<file path="config.mk">
export PLATFORM = ihp-sg13g2
export DESIGN_NAME = agc_mem_requester
export DESIGN_NICKNAME = d
export VERILOG_FILES = /design/src/rtl/agc_mem_pkg.sv /design/src/rtl/agc_edit_unit.sv /design/src/rtl/agc_mem_requester.sv
export SDC_FILE = /design/constraint.sdc
export NUM_CORES = 1
export LEC_CHECK = 0
export ABC_AREA = 1
export BUFFER_PORTS_ARGS = -buffer_cell sg13g2_buf_4
export CAP_MARGIN = 30
export CORE_ASPECT_RATIO = 2
export CORE_MARGIN = 30
export CORE_UTILIZATION = 25
export CTS_CLUSTER_SIZE = 6
export DETAILED_ROUTE_END_ITERATION = 6
export GPL_TIMING_DRIVEN = 0
export SETUP_SLACK_MARGIN = 0.3
export SKIP_CTS_REPAIR_TIMING = 1
export SYNTH_ARGS = -nofsm -noshare
export SYNTH_HDL_FRONTEND = slang
export SYNTH_SLANG_ARGS = --single-unit
</file>
<file path="constraint.sdc">
create_clock -name clk -period 4.4 [get_ports clk]
set_input_delay 0.44 -clock clk [delete_from_list [all_inputs] [get_ports clk]]
set_output_delay 0.44 -clock clk [all_outputs]
set_load 0.05 [all_outputs]
</file>
<file path="src/rtl/agc_mem_pkg.sv">
// -----------------------------------------------------------------------------
// agc_mem_pkg
// Shared types and constants for the AGC memory requester slice:
//   - state_t    : requester FSM states
//   - edit_op_t  : offsets of the four editing addresses from EDIT_BASE
//   - SHADOW_WORDS: size of the register-shadow window (addresses 0..8)
//   - EB_W/FB_W/SB_W: bank register field widths
// Used by agc_mem_requester and agc_edit_unit (AGC_EDIT_EN builds only).
// -----------------------------------------------------------------------------
package agc_mem_pkg;

  typedef enum logic [1:0] {
    IDLE  = 2'd0,
    ADDR  = 2'd1,
    WRITE = 2'd2,
    RESP  = 2'd3
  } state_t;

  typedef enum logic [1:0] {
    EDIT_CYR  = 2'd0,  // rotate right 1
    EDIT_SR   = 2'd1,  // arithmetic shift right 1
    EDIT_CYL  = 2'd2,  // rotate left 1
    EDIT_EDOP = 2'd3   // logical shift right 7
  } edit_op_t;

  // Memory rewrites the central-register shadow words every clock.
  localparam int SHADOW_WORDS = 9;

  localparam int EB_W = 3;
  localparam int FB_W = 5;
  localparam int SB_W = 1;

endpackage

</file>
<file path="src/rtl/agc_edit_unit.sv">
// -----------------------------------------------------------------------------
// agc_edit_unit
// Combinational editing transform applied to write data aimed at the four
// editing addresses EDIT_BASE+0..+3 (CYR, SR, CYL, EDOP). Any other address
// passes the data through unchanged. Instantiated only when AGC_EDIT_EN is
// defined.
// Ports:
//   addr    in  12  target address of the write
//   dataIn  in  16  raw write data
//   dataOut out 16  data to present on the memory port
// -----------------------------------------------------------------------------
module agc_edit_unit
  import agc_mem_pkg::*;
#(
  parameter logic [11:0] EDIT_BASE = 12'o020
) (
  input  logic [11:0] addr,
  input  logic [15:0] dataIn,
  output logic [15:0] dataOut
);

  // Addresses below EDIT_BASE wrap to large offsets, so one compare covers both ends.
  logic [11:0] offset;
  assign offset = addr - EDIT_BASE;

  always_comb begin
    // NOTE: default first so every path assigns dataOut; otherwise a latch is inferred.
    dataOut = dataIn;
    if (offset < 12'd4) begin
      unique case (edit_op_t'(offset[1:0]))
        EDIT_CYR:  dataOut = {dataIn[0], dataIn[15:1]};
        EDIT_SR:   dataOut = {dataIn[15], dataIn[15:1]};
        EDIT_CYL:  dataOut = {dataIn[14:0], dataIn[15]};
        EDIT_EDOP: dataOut = dataIn >> 7;
      endcase
    end
  end

endmodule

</file>
<file path="src/rtl/agc_mem_requester.sv">
// -----------------------------------------------------------------------------
// agc_mem_requester
// Initiator side of the AGC banked-memory interface. Accepts one word
// read/write request at a time, snapshots the bank registers at accept, drives
// the memory port and returns a one-cycle response.
//   read          : IDLE -> ADDR -> RESP           (memResult captured in ADDR)
//   write         : IDLE -> ADDR -> WRITE -> RESP  (writeEnable only in WRITE)
//   shadow write  : IDLE -> ADDR -> RESP, rsp_err=1, nothing written
// Optional feature macro: AGC_EDIT_EN -- when defined, writes to
// EDIT_BASE+0..+3 pass through agc_edit_unit before reaching dataIn.
// Ports:
//   clk, reset (async, active-high)
//   req_valid/req_ready/req_write/req_addr/req_wdata : request handshake
//   bank_we/bank_eb/bank_fb/bank_super               : bank register load
//   rsp_valid/rsp_rdata/rsp_err                      : response strobe + data
//   eBank/fBank/superBank/memAddress/dataIn/writeEnable : memory port (out)
//   memResult                                        : memory read data (in)
// -----------------------------------------------------------------------------
module agc_mem_requester
  import agc_mem_pkg::*;
#(
  parameter logic [11:0] SHADOW_TOP = 12'(SHADOW_WORDS - 1)
`ifdef AGC_EDIT_EN
  ,
  parameter logic [11:0] EDIT_BASE = 12'o020
`endif
) (
  input  logic            clk,
  input  logic            reset,
  input  logic            req_valid,
  output logic            req_ready,
  input  logic            req_write,
  input  logic [11:0]     req_addr,
  input  logic [15:0]     req_wdata,
  input  logic            bank_we,
  input  logic [EB_W-1:0] bank_eb,
  input  logic [FB_W-1:0] bank_fb,
  input  logic [SB_W-1:0] bank_super,
  output logic            rsp_valid,
  output logic [15:0]     rsp_rdata,
  output logic            rsp_err,
  output logic [EB_W-1:0] eBank,
  output logic [FB_W-1:0] fBank,
  output logic [SB_W-1:0] superBank,
  output logic [11:0]     memAddress,
  output logic [15:0]     dataIn,
  output logic            writeEnable,
  input  logic [15:0]     memResult
);

  state_t          state;
  logic [EB_W-1:0] ebReg;
  logic [FB_W-1:0] fbReg;
  logic [SB_W-1:0] sbReg;
  logic            wrFlag;
  logic [15:0]     wdataReg;
  logic [15:0]     editedData;
  logic            shadowHit;

  // memAddress and the bank outputs double as the latched request address and
  // bank snapshot: they change only at accept, so they hold through IDLE.
  assign shadowHit = (memAddress <= SHADOW_TOP);

  // Gated by reset so ready is low during reset and high as soon as it drops.
  assign req_ready = (state == IDLE) && !reset;

`ifdef AGC_EDIT_EN
  agc_edit_unit #(
    .EDIT_BASE(EDIT_BASE)
  ) u_edit (
    .addr   (memAddress),
    .dataIn (wdataReg),
    .dataOut(editedData)
  );
`else
  assign editedData = wdataReg;
`endif

  always_ff @(posedge clk or posedge reset) begin
    if (reset) begin
      state       <= IDLE;
      ebReg       <= '0;
      fbReg       <= '0;
      sbReg       <= '0;
      wrFlag      <= 1'b0;
      wdataReg    <= '0;
      eBank       <= '0;
      fBank       <= '0;
      superBank   <= '0;
      memAddress  <= '0;
      dataIn      <= '0;
      writeEnable <= 1'b0;
      rsp_valid   <= 1'b0;
      rsp_rdata   <= '0;
      rsp_err     <= 1'b0;
    end else begin
      // NOTE: non-blocking defaults make these one-cycle strobes; a later
      // assignment in the case below overrides them for this edge only.
      rsp_valid   <= 1'b0;
      writeEnable <= 1'b0;

      // Bank loads never disturb an in-flight request, which uses its snapshot.
      if (bank_we) begin
        ebReg <= bank_eb;
        fbReg <= bank_fb;
        sbReg <= bank_super;
      end

      unique case (state)
        IDLE: begin
          if (req_valid) begin
            wrFlag     <= req_write;
            wdataReg   <= req_wdata;
            memAddress <= req_addr;
            eBank      <= ebReg;   // pre-load value even if bank_we is high now
            fBank      <= fbReg;
            superBank  <= sbReg;
            state      <= ADDR;
          end
        end

        ADDR: begin
          if (!wrFlag) begin
            rsp_rdata <= memResult;
            rsp_err   <= 1'b0;
            rsp_valid <= 1'b1;
            state     <= RESP;
          end else if (shadowHit) begin
            rsp_rdata <= '0;
            rsp_err   <= 1'b1;
            rsp_valid <= 1'b1;
            state     <= RESP;
          end else begin
            rsp_rdata   <= '0;
            rsp_err     <= 1'b0;
            dataIn      <= editedData;
            writeEnable <= 1'b1;
            state       <= WRITE;
          end
        end

        WRITE: begin
          rsp_valid <= 1'b1;
          state     <= RESP;
        end

        RESP: begin
          state <= IDLE;
        end

        default: state <= IDLE;
      endcase
    end
  end

endmodule

</file>
<file path="ihp-sg13g2_excerpts/config.mk">
# Some lines of ihp-sg13g2/config.mk
# The design's config.mk overrides what is set with ?=.
export DONT_USE_CELLS += \
sg13g2_lgcp_1 \
sg13g2_sighold \
sg13g2_slgcp_1 \
sg13g2_dfrbp_2
export MIN_ROUTING_LAYER    ?= Metal2
export MAX_ROUTING_LAYER    ?= Metal5
</file>
<file path="ihp-sg13g2_excerpts/tech.lef">
# Some lines of ihp-sg13g2/lef/sg13g2_tech.lef
LAYER Metal1
  TYPE ROUTING ;
  DIRECTION HORIZONTAL ;
  PITCH 0.42 ;
  WIDTH 0.16 ;
END Metal1
LAYER Metal2
  TYPE ROUTING ;
  DIRECTION VERTICAL ;
  PITCH 0.48 ;
  WIDTH 0.20 ;
END Metal2
LAYER Metal3
  TYPE ROUTING ;
  DIRECTION HORIZONTAL ;
  PITCH 0.42 ;
  WIDTH 0.20 ;
END Metal3
LAYER Metal4
  TYPE ROUTING ;
  DIRECTION VERTICAL ;
  PITCH 0.48 ;
  WIDTH 0.20 ;
END Metal4
LAYER Metal5
  TYPE ROUTING ;
  DIRECTION HORIZONTAL ;
  PITCH 0.42 ;
  WIDTH 0.20 ;
END Metal5
# Some lines of ihp-sg13g2/lef/sg13g2_stdcell.lef
SITE CoreSite
  CLASS CORE ;
  SIZE 0.48 BY 3.78 ;
END CoreSite
</file>
<file path="ihp-sg13g2_excerpts/setRC.tcl">
# Some lines of ihp-sg13g2/setRC.tcl
# kohm/um and pF/um, for estimates until the routed wires are extracted.
set_layer_rc -layer Metal2 -resistance 2.53519E-03 -capacitance 1.69121E-04
set_layer_rc -layer Metal3 -resistance 1.54329E-03 -capacitance 1.82832E-04
set_layer_rc -layer Metal4 -resistance 6.31424E-04 -capacitance 1.66454E-04
set_layer_rc -layer Metal5 -resistance 6.84051E-04 -capacitance 8.57431E-05
set_wire_rc -signal -resistance 2.07259E-03 -capacitance 1.73072E-04
set_wire_rc -clock -resistance 2.48603E-03 -capacitance 1.44812E-04
</file>
<file path="ihp-sg13g2_excerpts/cells.lib">
/* Excerpt of the cell library that the flow read, with its values unchanged. Cells: for some kinds
   of gate, the type with the most total area after synthesis. Some cells of the worst setup path
   after layout are included. Delay tables are given for some arcs of that path, cut to the rows and
   columns near its slews and loads. Further tables are examples, with their first few index points
   only. Other cells, attributes and tables are omitted. */
/* ihp-sg13g2/lib/sg13g2_stdcell_typ_1p20V_25C.lib */
library (sg13g2_stdcell_typ_1p20V_25C) {
  delay_model : table_lookup;
  capacitive_load_unit (1,pf);
  leakage_power_unit : "1pW";
  time_unit : "1ns";
  voltage_unit : "1V";
  nom_temperature : 25;
  nom_voltage : 1.2;
  operating_conditions (sg13g2_stdcell_typ_1p20V_25C) {
    process : 1;
    temperature : 25;
    voltage : 1.2;
  }
  power_lut_template (POWER_7x7ds1) {
    variable_1 : input_transition_time;
    variable_2 : total_output_net_capacitance;
  }
  lu_table_template (TIMING_DELAY_7x7ds1) {
    variable_1 : input_net_transition;
    variable_2 : total_output_net_capacitance;
  }
  power_lut_template (passive_POWER_7x1ds1) {
    variable_1 : input_transition_time;
  }
  cell (sg13g2_buf_1) {
    area : 7.2576;
    pin (X) {
      direction : "output";
      function : "A";
      timing () {
        related_pin : "A";
        timing_sense : positive_unate;
        timing_type : combinational;
        cell_rise (TIMING_DELAY_7x7ds1) {
          index_1 ("0.0186, 0.0966, 0.174");
          index_2 ("0.039, 0.0648, 0.108");
          values ( \
            "0.158891, 0.230819, 0.350969", \
            "0.192875, 0.26469, 0.385024", \
            "0.214343, 0.286279, 0.406452" \
          );
        }
      }
    }
    pin (A) {
      direction : "input";
      capacitance : 0.00226339;
      rise_capacitance : 0.00229273;
      fall_capacitance : 0.00223405;
    }
  }
  cell (sg13g2_dfrbpq_1) {
    area : 48.9888;
    cell_leakage_power : 510.516;
    pin (Q) {
      direction : "output";
      function : "IQ";
      timing () {
        related_pin : "CLK";
        timing_sense : non_unate;
        timing_type : rising_edge;
        cell_fall (TIMING_DELAY_7x7ds1) {
          index_1 ("0.0186, 0.0966");
          index_2 ("0.001, 0.0234");
          values ( \
            "0.154285, 0.209118", \
            "0.191894, 0.246853" \
          );
        }
      }
    }
    pin (CLK) {
      direction : "input";
      capacitance : 0.00276968;
      rise_capacitance : 0.00296935;
      fall_capacitance : 0.00253673;
      internal_power () {
        rise_power (passive_POWER_7x1ds1) {
          index_1 ("0.0186, 0.0966, 0.174");
          values ( \
            "0.0110468, 0.0106605, 0.0106869" \
          );
        }
      }
    }
    pin (D) {
      direction : "input";
      capacitance : 0.00141962;
      rise_capacitance : 0.00140953;
      fall_capacitance : 0.00142972;
    }
    pin (RESET_B) {
      direction : "input";
      capacitance : 0.00508666;
      rise_capacitance : 0.00509659;
      fall_capacitance : 0.00507838;
    }
    ff (IQ,IQN) {
      clear : "RESET_B'";
      clocked_on : "CLK";
      next_state : "D";
    }
  }
  cell (sg13g2_mux2_1) {
    area : 18.144;
    cell_leakage_power : 246.339;
    pin (X) {
      direction : "output";
      function : "(!S*A0)+(S*A1)";
      internal_power () {
        related_pin : "S";
        rise_power (POWER_7x7ds1) {
          index_1 ("0.0186, 0.0966");
          index_2 ("0.001, 0.0234");
          values ( \
            "0.00907677, 0.00945737", \
            "0.00898543, 0.00934673" \
          );
        }
      }
    }
    pin (A0) {
      direction : "input";
      capacitance : 0.00278055;
      rise_capacitance : 0.00282301;
      fall_capacitance : 0.00273808;
    }
    pin (A1) {
      direction : "input";
      capacitance : 0.00288461;
      rise_capacitance : 0.0029269;
      fall_capacitance : 0.00284232;
    }
    pin (S) {
      direction : "input";
      capacitance : 0.00505031;
      rise_capacitance : 0.00509659;
      fall_capacitance : 0.00500403;
    }
  }
  cell (sg13g2_nand2_1) {
    area : 7.2576;
    cell_leakage_power : 81.2456;
    pin (Y) {
      direction : "output";
      function : "!(A*B)";
    }
    pin (A) {
      direction : "input";
      capacitance : 0.00288593;
      rise_capacitance : 0.00292764;
      fall_capacitance : 0.00284422;
    }
    pin (B) {
      direction : "input";
      capacitance : 0.00297812;
      rise_capacitance : 0.00309603;
      fall_capacitance : 0.0028602;
    }
  }
  cell (sg13g2_nand2_2) {
    area : 10.8864;
    pin (Y) {
      direction : "output";
      function : "!(A*B)";
      timing () {
        related_pin : "B";
        timing_sense : negative_unate;
        timing_type : combinational;
        cell_fall (TIMING_DELAY_7x7ds1) {
          index_1 ("0.0186, 0.0966");
          index_2 ("0.001, 0.0468, 0.078");
          values ( \
            "0.0335398, 0.133185, 0.199677", \
            "0.0573555, 0.170153, 0.237361" \
          );
        }
      }
    }
    pin (A) {
      direction : "input";
      capacitance : 0.00559162;
      rise_capacitance : 0.00568422;
      fall_capacitance : 0.00549903;
    }
    pin (B) {
      direction : "input";
      capacitance : 0.00571313;
      rise_capacitance : 0.00595231;
      fall_capacitance : 0.00547395;
    }
  }
  cell (sg13g2_nor2b_2) {
    area : 12.7008;
    pin (Y) {
      direction : "output";
      function : "!(A+!B_N)";
      timing () {
        related_pin : "B_N";
        timing_sense : positive_unate;
        timing_type : combinational;
        cell_rise (TIMING_DELAY_7x7ds1) {
          index_1 ("0.0186, 0.0966, 0.174");
          index_2 ("0.001, 0.0468");
          values ( \
            "0.0785573, 0.213982", \
            "0.116584, 0.252127", \
            "0.14183, 0.278166" \
          );
        }
      }
    }
    pin (A) {
      direction : "input";
      capacitance : 0.00567165;
      rise_capacitance : 0.00582798;
      fall_capacitance : 0.00551533;
    }
    pin (B_N) {
      direction : "input";
      capacitance : 0.00268047;
      rise_capacitance : 0.00272502;
      fall_capacitance : 0.00263592;
    }
  }
}
</file>
# Word-level counts from Yosys, hierarchy flattened
# Index checks and enable logic that the tools add are counted.
# totals
output_inout_bits	57
word_cells	38
reg_bits	84
# op_classes
order_cmp	1
n_reduce_logical	5
mux	12
n_bitwise	1
eq_ne	4
# ops
op	n
$mux 16	1
$le 12x4->1 const B	1
$mux 1	8
$pmux 2 s4	1
$eq 2x2->1 const B	2
$reduce_and 3->1	1
$eq 2x1->1 const B	1
$logic_not 2->1	1
$mux 2	1
$ne 2x2->1 const B	1
$pmux 1 s2	1
$reduce_and 2->1	1
$logic_and 1x1->1	1
$logic_not 1->1	1
$not 1->1	1

# Logic depth before layout (Yosys ltp)
# depth
depth_word	4
ltp_mapped	9
depth_no_buf	7

# Worst setup path after synthesis
# Ideal clock, no wire load.
# synth_path
path_kind	input-to-output
start	in reset
end	out req_ready
required_time_ns	3.960
setup_slack_ns	3.039
n_path_buf	0
cell_stages	1
t_arrival_ns	0.921
path_cell_list	nor3_1
# synth_via
elab_chain_cells	2
# synth_lines
item	line	text
start: declaration	agc_mem_requester.sv:29	input logic reset,
$logic_not 1->1 (no source line)	--	
$logic_and 1x1->1	agc_mem_requester.sv:65	assign req_ready = (state == IDLE) && !reset;
end: declaration	agc_mem_requester.sv:31	output logic req_ready,
# No other way between the ends.

# Final worst setup path
# layout_path
start	reg memAddress[8]
end	reg dataIn[2]
# layout_via
elab_chain_cells	3
# layout_lines
item	line	text
start: declaration	agc_mem_requester.sv:45	output logic [11:0] memAddress,
start signal: assignment	agc_mem_requester.sv:114	memAddress <= req_addr;
$le 12x4->1	agc_mem_requester.sv:62	assign shadowHit = (memAddress <= SHADOW_TOP);
$not 1->1 (no source line)	--	
$reduce_and 3->1 (no source line)	--	
end signal: assignment	agc_mem_requester.sv:136	dataIn <= editedData;
end: declaration	agc_mem_requester.sv:46	output logic [15:0] dataIn,
# No other way between the ends.
# A chain may end at the register's enable or synchronous reset.

# Cells and area after synthesis, for the excerpt's cell types
# synth_cell_usage
cell	n	total_area_um2
dfrbpq_1	84	4115.1
mux2_1	26	471.7
nand2_1	46	333.8
nand2_2	10	108.9
buf_1	13	94.3
nor2b_2	1	12.7
types not in the excerpt (14)	125	1099.5
all cells	305	6236.1

# Slew, load and delay along the final worst setup path
# Extracted parasitics: loads include the wires, and delays are computed at the effective capacitance, not at the whole load.
# layout_launch
path_kind	reg-to-reg
launch_clk_at_ns	0.2923
# layout_arcs
cell	pins	edges	input_wire_delay_ns	input_slew_ns	load_pF	cell_delay_ns	out_arrival_ns
dfrbpq_1	CLK -> Q	rise -> fall	0.0000	0.0277	0.0202	0.2057	0.4980
nor3_2	A -> Y	fall -> rise	0.0001	0.0698	0.0039	0.0995	0.5976
nor2b_2	B_N -> Y	rise -> rise	0.0000	0.0664	0.0083	0.1234	0.7211
nand2_2	B -> Y	rise -> fall	0.0001	0.0611	0.0180	0.0860	0.8073
buf_1	A -> X	fall -> fall	0.0002	0.0719	0.0380	0.1636	0.9711
nand3_1	A -> Y	fall -> rise	0.0006	0.1228	0.0092	0.0864	1.0580
buf_8	A -> X	rise -> rise	0.0000	0.0671	0.0598	0.1018	1.1599
buf_16	A -> X	rise -> rise	0.0020	0.0433	0.0232	0.0723	1.2341
buf_1	A -> X	rise -> rise	0.0001	0.0208	0.0544	0.2023	1.4366
nand2_2	A -> Y	rise -> fall	0.0010	0.2259	0.0059	0.0828	1.5204
nand2_1	A -> Y	fall -> rise	0.0001	0.0614	0.0019	0.0373	1.5577
# layout_path_end
t_arrival_ns	1.5577
required_time_ns	4.5768
setup_slack_ns	3.0191

==> flow_summary_export.csv <==
group,metric,value,unit
sta,min_period_over_period,0.3138,
worst_setup_path,crit_path_cell_trace,"nor3_2 > nor2b_2 > nand2_2 > buf_1 > nand3_1 > buf_8 > buf_16 > buf_1 > nand2_2 > nand2_1",
die,tap_cells,0,
die,die_x,171.7,um
final_layout,fillers,1564,
sta,setup_violations,0,
drt,viasPerCell,5.469,
worst_setup_path,worst_path_largest_cell_delay,0.21,ns
global_route,grt-ovfl-total,0,
drt,ant_nets,0,
placed_design,io_buffer_count,113,
die,rows,59,
synth,syn-num-nets,363,
final_layout,area_growth,43.21,%
drt,wl_metal3,8762,um
worst_setup_path,startpoint_type,"flop",
synth,syn_area_per_cell,20.45,um2
clock_network,h-tree-depth,4,
drt,drt_iter0_markers,95,
final_layout,layout.nets,528,
sta,fmax,724.2,MHz
clock_network,numCtsBuffers,17,
worst_setup_path,cp_top_family,"buffers and inverters",
sta,fin_setup_tns,0,ns
worst_setup_path,cp.required,4.58,ns
final_layout,antenna_cells,0,
drt,first_pass_iters,4,
sta,slew_violations,0,
sta,hold_viol,0,
sta,slew-limit-headroom,0.8996,
final_layout,multi_input_area,1744,um2
drt,post_drt_wl_per_cell,33.24,um
die,core-area,24840,um2
synth,synth-seq-cells,84,
clock_network,cts_root_buf,"buf_8",
die,ioPinCount,115,
drt,vias,2625,
die,start_util,0.2511,
synth,syn_inst,305,
drt,route.metal4.wl,16,um
worst_setup_path,cp_max_fo,8,
clock_network,cts_buffer_depth,2,
hold_path,min_path_type,"flop to flop",
clock_network,cts_tree,"done",
global_route,grt_start_max_net_pins,17,
clock_network,clkSinkCount,84,
global_route,antenna_found_initial,0,
global_route,grt_pass1_vias,2979,
placed_design,post-dp-hpwl,13190,um
synth,synth_cell_types,20,
clock_network,clk_latency,0.29,ns
pwr,powerDensity,388.7,nW/um2
outcome,failed_checks,"fanout limit",
drt,wl_metal2,7176,um
flow_run,maxCapViolations,0,
die,die_h,283.4,um
final_layout,layout.area.seq,4115,um2
worst_setup_path,arrival,1.56,ns
global_route,grt_pass1_wl,23170,um
die,die_area,48650,um2
global_route,grt_util_all_layers,0.04553,
sta,drv_fanout,1,
drt,remaining_drc_errors,0,
synth,ys_seq_area_frac,0.6599,
sta,skew,0.003866,ns
clock_network,path_clk_slew,0.03,ns
synth,ys_warn_count,1,
worst_setup_path,crit_buf_inv,4,
pwr,power,3.471,mW
sta,period_minus_slack,1.381,ns
outcome,outcome,"finished with violations",
final_layout,utilization,0.3596,
worst_setup_path,cp_slowest_cell,"dfrbpq_1",
sta,rsz0062_at_grt,"no",
pwr,peakVddDrop,4.177,mV
worst_setup_path,critical_path_class,"flop to flop",
pwr,leakage,1066,nW
placed_design,globalplace.congestion,0.5638,
sta,holdWs,0.2873,ns
worst_setup_path,cp-end-kind,"flop",
sta,tightest_slew,0.2518,ns
synth,netlist_area,6236,um2
final_layout,drive_gt1_frac,0.3104,
drt,totalWireLength,15960,um
-- worst register-to-register path, stage delays in order, from the launching register on --
cell and delay (ns):
dfrbpq_1 0.21, nor3_2 0.10, nor2b_2 0.12, nand2_2 0.09
buf_1 0.16, nand3_1 0.09, buf_8 0.10, buf_16 0.07
buf_1 0.20, nand2_2 0.08, nand2_1 0.04
-- routing by layer --
metal | up-vias | track usage | part of all wire
Metal1 | 1429 | - | -
Metal5 | - | 0 | 0
Metal4 | 0 | 0 | 0.0010
Metal2 | 1190 | 0.09560 | 0.45
Metal3 | 6 | 0.08672 | 0.55
-- kinds of logic after synthesis --
group | Yosys count | share of synthesized area
AND/OR/NAND/NOR | 104 | 0.1458
flip-flops | 84 | 0.6599
buffers and inverters | 51 | 0.06052
AO/OA/AOI/OAI | 40 | 0.05819
multiplexers | 26 | 0.07565
-- layout by cell type, fill, tap and decap left out, drive strengths merged --
cell	netlist	final
nor2b	1	1
or2	1	1
buf	20	183
nor2	7	7
mux2	26	26
dfrbpq	84	84
nand2	56	56
nand2b	1	1
nand4	16	16
o21ai	34	34
nor3	3	3
nand3	18	18
a21oi	6	6
inv	31	43
nand3b	1	1
-- sequential cells by signal, indices dropped and copies added (netlist names), 2 cells and up --
name / flops
dataIn: 16
editedData: 16
state: 2
eBank: 3
fBank: 5
fbReg: 5
memAddress: 12
rsp_rdata: 16
ebReg: 3
-- path summary, 6_finish.rpt --
check / start / endpoint / slack [ns] / depth (start not counted)
min in group asynchronous: reset / editedData[3]$_DFFE_PP0P_ / 0.56 / 3
max: memAddress[8]$_DFFE_PP0P_ / dataIn[2]$_DFFE_PP0P_ / 3.02 / 10
min: dataIn[0]$_DFFE_PP0P_ / dataIn[0]$_DFFE_PP0P_ / 0.29 / 2
max reg2reg: memAddress[8]$_DFFE_PP0P_ / dataIn[2]$_DFFE_PP0P_ / 3.02 / 10
min reg2reg: dataIn[0]$_DFFE_PP0P_ / dataIn[0]$_DFFE_PP0P_ / 0.29 / 2
max in group asynchronous: reset / fBank[0]$_DFFE_PP0P_ / 3.39 / 5
-- report_power, final --
part | internal [mW] | switching (mW)
sequential | 1.45 | 0.115
clock | 0.552 | 0.247
combinational | 0.442 | 0.664
-- synth_stat cells --
library cell / number / area (um2)
nand4_1: 16 / 174.2
nor2b_2: 1 / 12.70
nand3b_1: 1 / 12.70
buf_16: 1 / 45.36
o21ai_1: 34 / 308.4
buf_2: 5 / 45.36
inv_1: 31 / 168.7
nand3_1: 18 / 163.3
nand2_1: 46 / 333.8
buf_1: 13 / 94.35
nand2b_1: 1 / 9.072
a21oi_1: 6 / 54.43
buf_8: 1 / 23.59
mux2_1: 26 / 471.7
nand2_2: 10 / 108.9
nor3_1: 2 / 18.14
dfrbpq_1: 84 / 4115
nor2_1: 7 / 50.80
nor3_2: 1 / 16.33
or2_1: 1 / 9.072
-- final cells by class --
class / count / area share
Buffer: 20 / 0.02336
Clock buffer: 17 / 0.08391
Clock inverter: 12 / 0.007314
Inverter: 31 / 0.01889
Multi-Input combinational cell: 170 / 0.1952
Sequential cell: 84 / 0.4608
Timing Repair Buffer: 146 / 0.2105
-- through the flow --
stage	instances	instance area, um2	setup WS, ns
6_report	480	8930	3.019
3_3_place_gp	418	7876	1.700
5_1_grt	480	8930	2.879
2_1_floorplan	305	6236	2.297
3_5_place_dp	451	8116	3.001
4_1_cts	480	8930	2.999
(Power assumes the default switching activity.)
